`src/rtl/ahb_read_capture_if.sv`:
```
// ahb_read_capture_if: bus bundle between the AHB master FSM / register file
// and the read-data capture stage. The slave modport is the capture stage's view.
interface ahb_read_capture_if #(
  parameter int DATA_W     = 32,
  parameter int RADDR_W    = 5,
  parameter int FIFO_DEPTH = 4
);
  localparam int LVL_W = $clog2(FIFO_DEPTH) + 1;

  logic [5:0]         state;
  logic [DATA_W-1:0]  HRDATA;
  logic               HREADY;
  logic               HRESP;
  logic [RADDR_W-1:0] ADDR;
  logic               REG_READY;
  logic               CLR_FLAGS;
  logic [DATA_W-1:0]  RESPONSE;
  logic [RADDR_W-1:0] RESPONSE_ADDR;
  logic               REG_ENABLE;
  logic               REG_WRITE;
  logic [LVL_W-1:0]   FIFO_LEVEL;
  logic               OVERFLOW;
  logic               ERR;

  modport master (
    output state, HRDATA, HREADY, HRESP, ADDR, REG_READY, CLR_FLAGS,
    input  RESPONSE, RESPONSE_ADDR, REG_ENABLE, REG_WRITE, FIFO_LEVEL, OVERFLOW, ERR
  );

  modport slave (
    input  state, HRDATA, HREADY, HRESP, ADDR, REG_READY, CLR_FLAGS,
    output RESPONSE, RESPONSE_ADDR, REG_ENABLE, REG_WRITE, FIFO_LEVEL, OVERFLOW, ERR
  );
endinterface

```
`src/rtl/ahb_read_capture.sv`:
```
// ahb_read_capture: captures HRDATA beats of single / incrementing-burst reads,
// tags them with an auto-incrementing register address, buffers them in a small
// FIFO and drains them into the register-file write port under REG_READY.
// Optional feature macro: AHB_RD_ERR_EN (ERROR responses abort the burst and set ERR).
module ahb_read_capture #(
  parameter int DATA_W     = 32,
  parameter int RADDR_W    = 5,
  parameter int ADDR_STEP  = 1,
  parameter int FIFO_DEPTH = 4
) (
  input logic              HCLK,
  input logic              HRESETn,
  ahb_read_capture_if.slave bus
);
  localparam int PTR_W = (FIFO_DEPTH > 1) ? $clog2(FIFO_DEPTH) : 1;
  localparam int LVL_W = $clog2(FIFO_DEPTH) + 1;
  localparam int ENT_W = RADDR_W + DATA_W;

  typedef enum logic [5:0] {
    ST_IDLE    = 6'b000001,
    ST_SBURSTW = 6'b000010,
    ST_SBURSTR = 6'b000100,
    ST_INCRBW  = 6'b001000,
    ST_INCRBR  = 6'b010000,
    ST_BUSY    = 6'b100000
  } mst_state_e;

  typedef enum logic [1:0] {C_IDLE, C_SINGLE, C_BURST} cap_state_e;

  cap_state_e         cap_q;
  logic [5:0]         prev_state_q;
  logic [RADDR_W-1:0] ptr_q;
  logic [ENT_W-1:0]   mem_q [FIFO_DEPTH];
  logic [PTR_W-1:0]   wr_ptr_q, rd_ptr_q;
  logic [LVL_W-1:0]   count_q, count_d;
  logic [DATA_W-1:0]  resp_q;
  logic [RADDR_W-1:0] resp_addr_q;
  logic               en_q, ovf_q, err_q;

  logic               capture, beat_err, push_req, push, pop, full, drop;
  logic [ENT_W-1:0]   head;

  // Capture qualification and FIFO push/pop decisions
  always_comb begin
    capture  = (cap_q != C_IDLE) && bus.HREADY && (prev_state_q != ST_BUSY);
`ifdef AHB_RD_ERR_EN
    beat_err = capture && bus.HRESP;
`else
    beat_err = 1'b0;
`endif
    push_req = capture && !beat_err;
    full     = (count_q == LVL_W'(FIFO_DEPTH));
    pop      = (count_q != '0) && bus.REG_READY;
    // a pop on the same edge frees the slot, so a full FIFO still accepts
    push     = push_req && (!full || pop);
    drop     = push_req && full && !pop;
    count_d  = count_q + LVL_W'(push) - LVL_W'(pop);
    head     = mem_q[rd_ptr_q];
  end

`ifndef AHB_RD_ERR_EN
  logic unused_hresp;
  assign unused_hresp = bus.HRESP;
`endif

  // Capture FSM with beat-address pointer and previous master state
  always_ff @(posedge HCLK or negedge HRESETn) begin
    if (!HRESETn) begin
      cap_q        <= C_IDLE;
      prev_state_q <= ST_IDLE;
      ptr_q        <= '0;
    end else begin
      prev_state_q <= bus.state;
      case (cap_q)
        C_IDLE: begin
          if (bus.state == ST_SBURSTR) begin
            cap_q <= C_SINGLE;
            ptr_q <= bus.ADDR;
          end else if (bus.state == ST_INCRBR) begin
            cap_q <= C_BURST;
            ptr_q <= bus.ADDR;
          end
        end
        C_SINGLE: begin
          if (capture) cap_q <= C_IDLE;
        end
        C_BURST: begin
          // pointer advances on every captured beat, even a dropped one
          if (capture) ptr_q <= ptr_q + RADDR_W'(ADDR_STEP);
          if (beat_err) begin
            cap_q <= C_IDLE;
          end else if (bus.state == ST_SBURSTR) begin
            cap_q <= C_SINGLE;
            ptr_q <= bus.ADDR;
          end else if (bus.state != ST_INCRBR && bus.state != ST_BUSY) begin
            cap_q <= C_IDLE;
          end
        end
        default: cap_q <= C_IDLE;
      endcase
    end
  end

  // FIFO storage; contents are don't-care while the level is zero
  always_ff @(posedge HCLK) begin
    if (push) mem_q[wr_ptr_q] <= {ptr_q, bus.HRDATA};
  end

  // FIFO pointers, registered write port and sticky flags
  always_ff @(posedge HCLK or negedge HRESETn) begin
    if (!HRESETn) begin
      wr_ptr_q    <= '0;
      rd_ptr_q    <= '0;
      count_q     <= '0;
      resp_q      <= '0;
      resp_addr_q <= '0;
      en_q        <= 1'b0;
      ovf_q       <= 1'b0;
      err_q       <= 1'b0;
    end else begin
      if (push) wr_ptr_q <= wr_ptr_q + PTR_W'(1);
      if (pop) begin
        rd_ptr_q    <= rd_ptr_q + PTR_W'(1);
        resp_q      <= head[DATA_W-1:0];
        resp_addr_q <= head[DATA_W +: RADDR_W];
      end
      count_q <= count_d;
      en_q    <= pop;
      ovf_q   <= drop || (ovf_q && !bus.CLR_FLAGS);
      err_q   <= beat_err || (err_q && !bus.CLR_FLAGS);
    end
  end

  assign bus.RESPONSE      = resp_q;
  assign bus.RESPONSE_ADDR = resp_addr_q;
  assign bus.REG_ENABLE    = en_q;
  assign bus.REG_WRITE     = en_q;
  assign bus.FIFO_LEVEL    = count_q;
  assign bus.OVERFLOW      = ovf_q;
  assign bus.ERR           = err_q;
endmodule

```
`src/flat_wrapper.sv`:
```
// flat-port wrapper written by rule: the top's interface ports become plain ports
module ahb_read_capture_flat 
#(
  parameter int DATA_W     = 32,
  parameter int RADDR_W    = 5,
  parameter int ADDR_STEP  = 1,
  parameter int FIFO_DEPTH = 4
)
  (HCLK, HRESETn, bus_state, bus_HRDATA, bus_HREADY, bus_HRESP, bus_ADDR, bus_REG_READY, bus_CLR_FLAGS, bus_RESPONSE, bus_RESPONSE_ADDR, bus_REG_ENABLE, bus_REG_WRITE, bus_FIFO_LEVEL, bus_OVERFLOW, bus_ERR);
  ahb_read_capture_if #(.DATA_W(DATA_W), .RADDR_W(RADDR_W), .FIFO_DEPTH(FIFO_DEPTH)) bus_i ();
  input logic HCLK;
  input logic HRESETn;
  input wire logic [$bits(bus_i.state)-1:0] bus_state;
  input wire logic [$bits(bus_i.HRDATA)-1:0] bus_HRDATA;
  input wire logic [$bits(bus_i.HREADY)-1:0] bus_HREADY;
  input wire logic [$bits(bus_i.HRESP)-1:0] bus_HRESP;
  input wire logic [$bits(bus_i.ADDR)-1:0] bus_ADDR;
  input wire logic [$bits(bus_i.REG_READY)-1:0] bus_REG_READY;
  input wire logic [$bits(bus_i.CLR_FLAGS)-1:0] bus_CLR_FLAGS;
  output wire logic [$bits(bus_i.RESPONSE)-1:0] bus_RESPONSE;
  output wire logic [$bits(bus_i.RESPONSE_ADDR)-1:0] bus_RESPONSE_ADDR;
  output wire logic [$bits(bus_i.REG_ENABLE)-1:0] bus_REG_ENABLE;
  output wire logic [$bits(bus_i.REG_WRITE)-1:0] bus_REG_WRITE;
  output wire logic [$bits(bus_i.FIFO_LEVEL)-1:0] bus_FIFO_LEVEL;
  output wire logic [$bits(bus_i.OVERFLOW)-1:0] bus_OVERFLOW;
  output wire logic [$bits(bus_i.ERR)-1:0] bus_ERR;
  assign bus_i.state = bus_state;
  assign bus_i.HRDATA = bus_HRDATA;
  assign bus_i.HREADY = bus_HREADY;
  assign bus_i.HRESP = bus_HRESP;
  assign bus_i.ADDR = bus_ADDR;
  assign bus_i.REG_READY = bus_REG_READY;
  assign bus_i.CLR_FLAGS = bus_CLR_FLAGS;
  assign bus_RESPONSE = bus_i.RESPONSE;
  assign bus_RESPONSE_ADDR = bus_i.RESPONSE_ADDR;
  assign bus_REG_ENABLE = bus_i.REG_ENABLE;
  assign bus_REG_WRITE = bus_i.REG_WRITE;
  assign bus_FIFO_LEVEL = bus_i.FIFO_LEVEL;
  assign bus_OVERFLOW = bus_i.OVERFLOW;
  assign bus_ERR = bus_i.ERR;
  ahb_read_capture #(.DATA_W(DATA_W), .RADDR_W(RADDR_W), .ADDR_STEP(ADDR_STEP), .FIFO_DEPTH(FIFO_DEPTH)) u_core (.HCLK(HCLK), .HRESETn(HRESETn), .bus(bus_i));
endmodule
```
`config.mk`:
```
export PLATFORM = ihp-sg13g2
export DESIGN_NAME = ahb_read_capture_flat
export DESIGN_NICKNAME = d
export VERILOG_FILES = /design/src/rtl/ahb_read_capture_if.sv /design/src/rtl/ahb_read_capture.sv /design/src/flat_wrapper.sv
export SDC_FILE = /design/constraint.sdc
export NUM_CORES = 1
export LEC_CHECK = 0
export BUFFER_PORTS_ARGS = -buffer_cell sg13g2_buf_2
export CELL_PAD_IN_SITES_DETAIL_PLACEMENT = 1
export CELL_PAD_IN_SITES_GLOBAL_PLACEMENT = 1
export CORE_ASPECT_RATIO = 0.7
export CORE_MARGIN = 22
export CORE_UTILIZATION = 45
export CTS_CLUSTER_SIZE = 8
export DETAILED_ROUTE_END_ITERATION = 12
export MAX_ROUTING_LAYER = Metal4
export PLACE_DENSITY_LB_ADDON = 0.1
export SLEW_MARGIN = 20
export SYNTH_ARGS = -nofsm -noshare
export SYNTH_HDL_FRONTEND = slang
export SYNTH_SLANG_ARGS = --single-unit
```
`constraint.sdc`:
```
create_clock -name HCLK -period 1 [get_ports HCLK]
set_input_delay 0.2 -clock HCLK [delete_from_list [all_inputs] [get_ports HCLK]]
set_output_delay 0.2 -clock HCLK [all_outputs]
set_load 0.02 [all_outputs]
```
# Word level (Yosys, flattened, before mapping)
# Memory sizes are Yosys's and may differ from the RTL's. A register that Yosys moved wholly into a read port is not among the register bits.
# Cells that the tools add are included.
# classes
mux,13
n_eq_ne,12
addsub,5
n_reduce_logical,21
# ops
operator,count
$mux 5,4
$ne 6x6->1 const B,2
$mux 2,5
$pmux 5 s2,1
$logic_and 1x1->1,9
$ne 3x1->1 const B,3
$eq 6x3->1 const B,1
$eq 6x5->1 const B,1
$ne 6x5->1 const B,1
$pmux 2 s3,1
$reduce_and 3->1,2
$add 5x1->5 const B,1
$add 2x1->2 const B,2
$logic_not 1->1,4
$reduce_bool 2->1,2
$add 3x1->3,1
$eq 3x3->1 const B,1
$reduce_bool 3->1,1
$sub 3x1->3,1
$eq 2x1->1 const B,1
$eq 2x2->1 const B,1
$logic_not 2->1,1
$logic_or 1x1->1,2
$mux 1,2
$ne 2x1->1 const B,1
# totals
out_inout_bits,44
register_bits,23
word_cells,61
mem_bits_rw,148
memories,1
input_bits,49
# mem_list
name,depth,width,read_ports,rd_ports_with_merged_regs,wr,line_no,source
u_core.mem_q,4,37,1,1,1,ahb_read_capture.sv:33,logic [ENT_W-1:0] mem_q [FIFO_DEPTH];

# Logic depth before layout (Yosys ltp)
# depth
word_depth,6
mapped_depth,7
depth_no_buf,5

# Worst setup path before layout
# No wires, ideal clock.
# synth_timing
kind,flip-flop to flip-flop
from,"reg u_core.count_q[1], in the netlist u_core.bus.FIFO_LEVEL[1]"
to,mem u_core.mem_q[2][10] (netlist name)
arrival_ns,1.055
synth_period_minus_slack_ns,1.173
path_buffers,2
setup_ns,0.118
setup_slack_ns,-0.173
required_ns,0.882
path_stages_with_launch,8
path_cell_list,dfrbpq_1 nor2_1 a21o_1 nor2_2 nand3b_1 buf_8 buf_16 mux2_1
# synth_via
elab_chain_cells,6
word_cells_on_any_way,8
# synth_lines
element,line_no,source
start: declaration,ahb_read_capture.sv:35,"logic [LVL_W-1:0] count_q, count_d;"
start signal: assignment,ahb_read_capture.sv:127,count_q <= count_d;
$eq 3x3->1 or $reduce_bool 3->1 (tied branches),"ahb_read_capture.sv:52, ahb_read_capture.sv:53",
$logic_not 1->1 or $logic_and 1x1->1 (tied branches),"ahb_read_capture.sv:55, ahb_read_capture.sv:53",
$logic_or 1x1->1 (*),ahb_read_capture.sv:55,push = push_req && (!full || pop);
$logic_and 1x1->1 (*),ahb_read_capture.sv:55,
$mux 1 (*),ahb_read_capture.sv:106,"if (push) mem_q[wr_ptr_q] <= {ptr_q, bus.HRDATA};"
$mux 1 (not written as such) (*),ahb_read_capture.sv:106,
end: declaration,ahb_read_capture.sv:33,
# Every way passes the cells marked *; elsewhere a longest branch is shown, timed or not.

# Worst setup path after layout
# layout_timing
from,reg u_core.prev_state_q[2]
to,mem u_core.mem_q[2][32] (netlist name)
# layout_via
elab_chain_cells,5
# layout_lines
element,line_no,source
start: declaration,ahb_read_capture.sv:31,logic [5:0] prev_state_q;
start signal: assignment,ahb_read_capture.sv:73,prev_state_q <= bus.state;
$ne 6x6->1,ahb_read_capture.sv:45,capture = (cap_q != C_IDLE) && bus.HREADY && (prev_state_q != ST_BUSY);
$logic_and 1x1->1,ahb_read_capture.sv:45,
$logic_and 1x1->1,ahb_read_capture.sv:55,
$mux 1,ahb_read_capture.sv:106,
$mux 1 (not written as such),ahb_read_capture.sv:106,
# Every way passes these cells.

==> impl_metrics.toml <==
[sta]
rsz0062_at_grt = "yes"
tightest_slew_ps = 223
slew_viol_final = 0
max_freq_mhz = 820
tns_ps = -26750
finalCritPeriodShare_pct = 122
hold_violations = 0
relSlewSlack_pct = 91.1
holdWs_ps = 76.8
drv_fanout = 0
layout_min_cycle_time_ps = 1220
setup_viol = 157
layout_setup_ws_ps = -220
fin_skew_ps = 5.31

[die]
die_h_um = 205
taps = 0
core-area_sq_um = 36300
die_x_um = 273
initial_core_util_pct = 45.6
num_rows = 42
die_area_sq_um = 55900
io_pins = 93

[setup_path]
r2r_start = "u_core.prev_state_q[2]"
crit_path_cell_trace = "nand2b_1 -> nor4_2 -> nor2_2 -> nand3b_1 -> buf_4 -> buf_16 -> buf_16 -> mux2_1"
cpMostUsedCell = "buf_16"
cp_top_family = "simple AND/OR/NAND/NOR gates"
crit_buf_inv = 3
required_ps = 1170
cp_slowest_cell = "nor4_2"
end_kind = "register"
cp_max_fo = 6
path_class = "register to register"
start_kind = "register"
startpoint = "u_core.prev_state_q[2]"
crit_arrival_ps = 1390
max_stage_delay_ps = 210

[outcome]
violations = "negative setup slack"
status = "complete, but fails checks"

[yosys]
yosys_warnings = 1
synth_top_cell_by_area = "dfrbpq_1"
synth.distinct_cells = 33
synth-seq-cells = 208
ys_top_cells_by_area = "dfrbpq_1, mux2_1, mux4_1"
synthCells = 561
yosys_most_used_dff = "dfrbpq_1"
synth_area_sq_um = 16600
avgSynthCellArea_sq_um = 29.5
yosys.area.top_type_share_pct = 61.5
ys_seq_area_share_pct = 61.5

[clocking]
clk_pin_slew_ps = 30
cts_root_buf = "buf_8"
numCtsBuffers = 31
h-tree-depth = 2
clock_latency_ps = 300
clockBufferDepth = 3
cts_tree = "built"
cts.sinks = 208

[routing]
firstDrtPassIters = 4
route.detailed.drc = 0
wl_metal3_um = 13500
drtAntennaViolNets = 0
num_vias = 5346
wire_per_inst_um = 33.2
viasPerCell = 5.80
wl_metal2_um = 16900
dr_wl_metal4_um = 92
wirelength_um = 30600
drt_first_iter_violations = 121

[power_and_ir_drop]
power.leakage_nw = 1040
pwr-share-comb_pct = 24.0
vdd_ir_drop_max_mv = 15.0
switching_share_pct = 19.7
clockPowerShare_pct = 21.5
p_per_area_nw_per_um2 = 1450
seq_power_share_pct = 54.5
netSwitchingPower_mw = 6.20
p_int_mw = 25.2

[final_layout]
n_antenna_cell = 0
fillers = 1954
layout-drive-gt1-share_pct = 25.4
syn_to_final_growth_pct = 30.7
final_nets = 970

[grt]
grt_usage_pct = 9.89
grt_pass1_vias = 6307
antenna_found_initial = 0
grt_first_pass_wirelength_um = 46900
grt_overflow = 0
grt_max_degree = 9

[job]
cap_violations = 0

[placement]
dpl.hpwl_um = 23100
io_buffers = 91
gp_congestion = 0.602

[worst_hold_path]
hold_path_class = "input port to register"
min-delay-start = "bus_state[2]"
-- final cells by class --
type | count | area, sq um | share of cell area, %
Clock buffer | 33 | 1390 | 6.41
Inverter | 8 | 45.4 | 0.209
Multi-Input combinational cell | 309 | 5730 | 26.4
Sequential cell | 208 | 10200 | 47.1
Tie cell | 148 | 1070 | 4.96
Timing Repair Buffer | 215 | 3230 | 14.9
-- metrics by stage --
stage	area, sq um	util, %	cells	worst slack (ps)	power, mW
finish	21700	59.6	921	-220	31.4
global route	21700	59.6	921	-307	32.6
CTS	21300	58.6	915	-212	31.5
detailed placement	19300	53.2	871	-278	24.5
global placement	19300	53.2	871	-233	24.2
floorplan	17700	-	708	-119	21.9
-- routing by layer --
metal	part of all wire, %	GRT usage, %	vias to the layer above
Metal1	-	-	2834
Metal2	55	17.4	2495
Metal3	44	11.7	17
Metal4	0.30	0	0
Metal5	0	-	-
-- flip-flops by register name, summed over array words and instances (netlist names) --
signal and flops:
u_core.bus.REG_ENABLE 1, u_core.bus.RESPONSE_ADDR 5, u_core.bus.OVERFLOW 1, u_core.bus.ERR 1, u_core.wr_ptr_q 2, u_core.cap_q 2
u_core.ptr_q 5, u_core.prev_state_q 6, u_core.bus.RESPONSE 32, u_core.bus.FIFO_LEVEL 3, u_core.rd_ptr_q 2, u_core.mem_q 148
-- kinds of logic (layout without fill, tap and decap cells) --
group | after synthesis | count (layout) | synth area share, %
simple gates | 59 | 59 | 3.45
mux | 223 | 223 | 28.9
xor+xnor | 5 | 5 | 0.438
compound gates | 22 | 22 | 1.26
buf+inv | 43 | 256 | 4.40
flops | 208 | 208 | 61.5
other cells | 1 | 148 | 0.0438
-- path summary, 6_finish.rpt --
kind	cells past startpoint	slack (ps)	end
hold reg to reg	1	280	u_core.bus.ERR
setup / recovery	8	-220	u_core.mem_q[2][32]
max in group asynchronous	3	550	u_core.prev_state_q[1]
hold / removal	2	80	u_core.prev_state_q[2]
setup reg to reg	8	-220	u_core.mem_q[2][32]
min in group asynchronous	1	160	u_core.bus.RESPONSE[31]
-- cell usage after synthesis, drive strengths merged (3+ instances only) --
cell type / n
or4: 4
a21oi: 7
xnor2: 3
dfrbpq: 208
buf: 35
nand2: 10
inv: 8
nor2b: 6
mux2: 186
nand3b: 5
nand2b: 10
nand3: 4
mux4: 37
o21ai: 12
nor3: 5
nor2: 7
-- what timing repair did --
item	4_1_cts	5_1_grt
pin swaps	13	12
endpoints found under the setup margin	191	192
hold buffers	0	1
setup buffers	12	10
gates cloned	0	0
endpoints found under the hold margin	0	1
resized for setup	44	33
-- cell usage in the layout (no fill, tap or decap), types with 2 or more instances in the layout --
cell,Yosys,layout
dfrbpq_1,208,203
mux2_1,179,179
tiehi,1,148
buf_2,6,105
buf_16,9,49
buf_8,3,42
buf_1,13,42
mux4_1,37,37
o21ai_1,12,12
nand2_1,10,9
buf_4,4,9
nand2b_1,10,8
inv_1,8,7
mux2_2,7,7
nor2b_1,6,6
nor2_1,6,5
a21oi_2,0,5
nand3b_1,5,5
dfrbpq_2,0,5
nand3_1,4,4
nor3_2,0,3
or4_1,3,3
xnor2_1,3,3
nand2b_2,0,2
nor4_2,1,2
a21o_1,2,2
nor2_2,1,2
xor2_1,2,2
and2_1,2,2
a21oi_1,7,2
nand4_1,2,2
nor3_1,5,2
-- worst register-to-register path, delay by kind of cell (launching register included) --
| kind | cells | stage delay (ps) |
|---|---|---|
| AND/OR/NAND/NOR | 4 | 480 |
| flip-flops | 1 | 160 |
| buffers and inverters | 3 | 280 |
| multiplexers | 1 | 160 |
-- power by group through the flow --
stage	Clock (mW)	Combinational, mW	Sequential, mW
after floorplan	0	4.89	17.1
final	6.77	7.55	17.1
after global routing	7.13	8.08	17.4
after CTS	6.85	7.49	17.2
after detailed placement	0	7.27	17.2
after global placement	0	7.12	17.1
(Power assumes the default switching activity.)
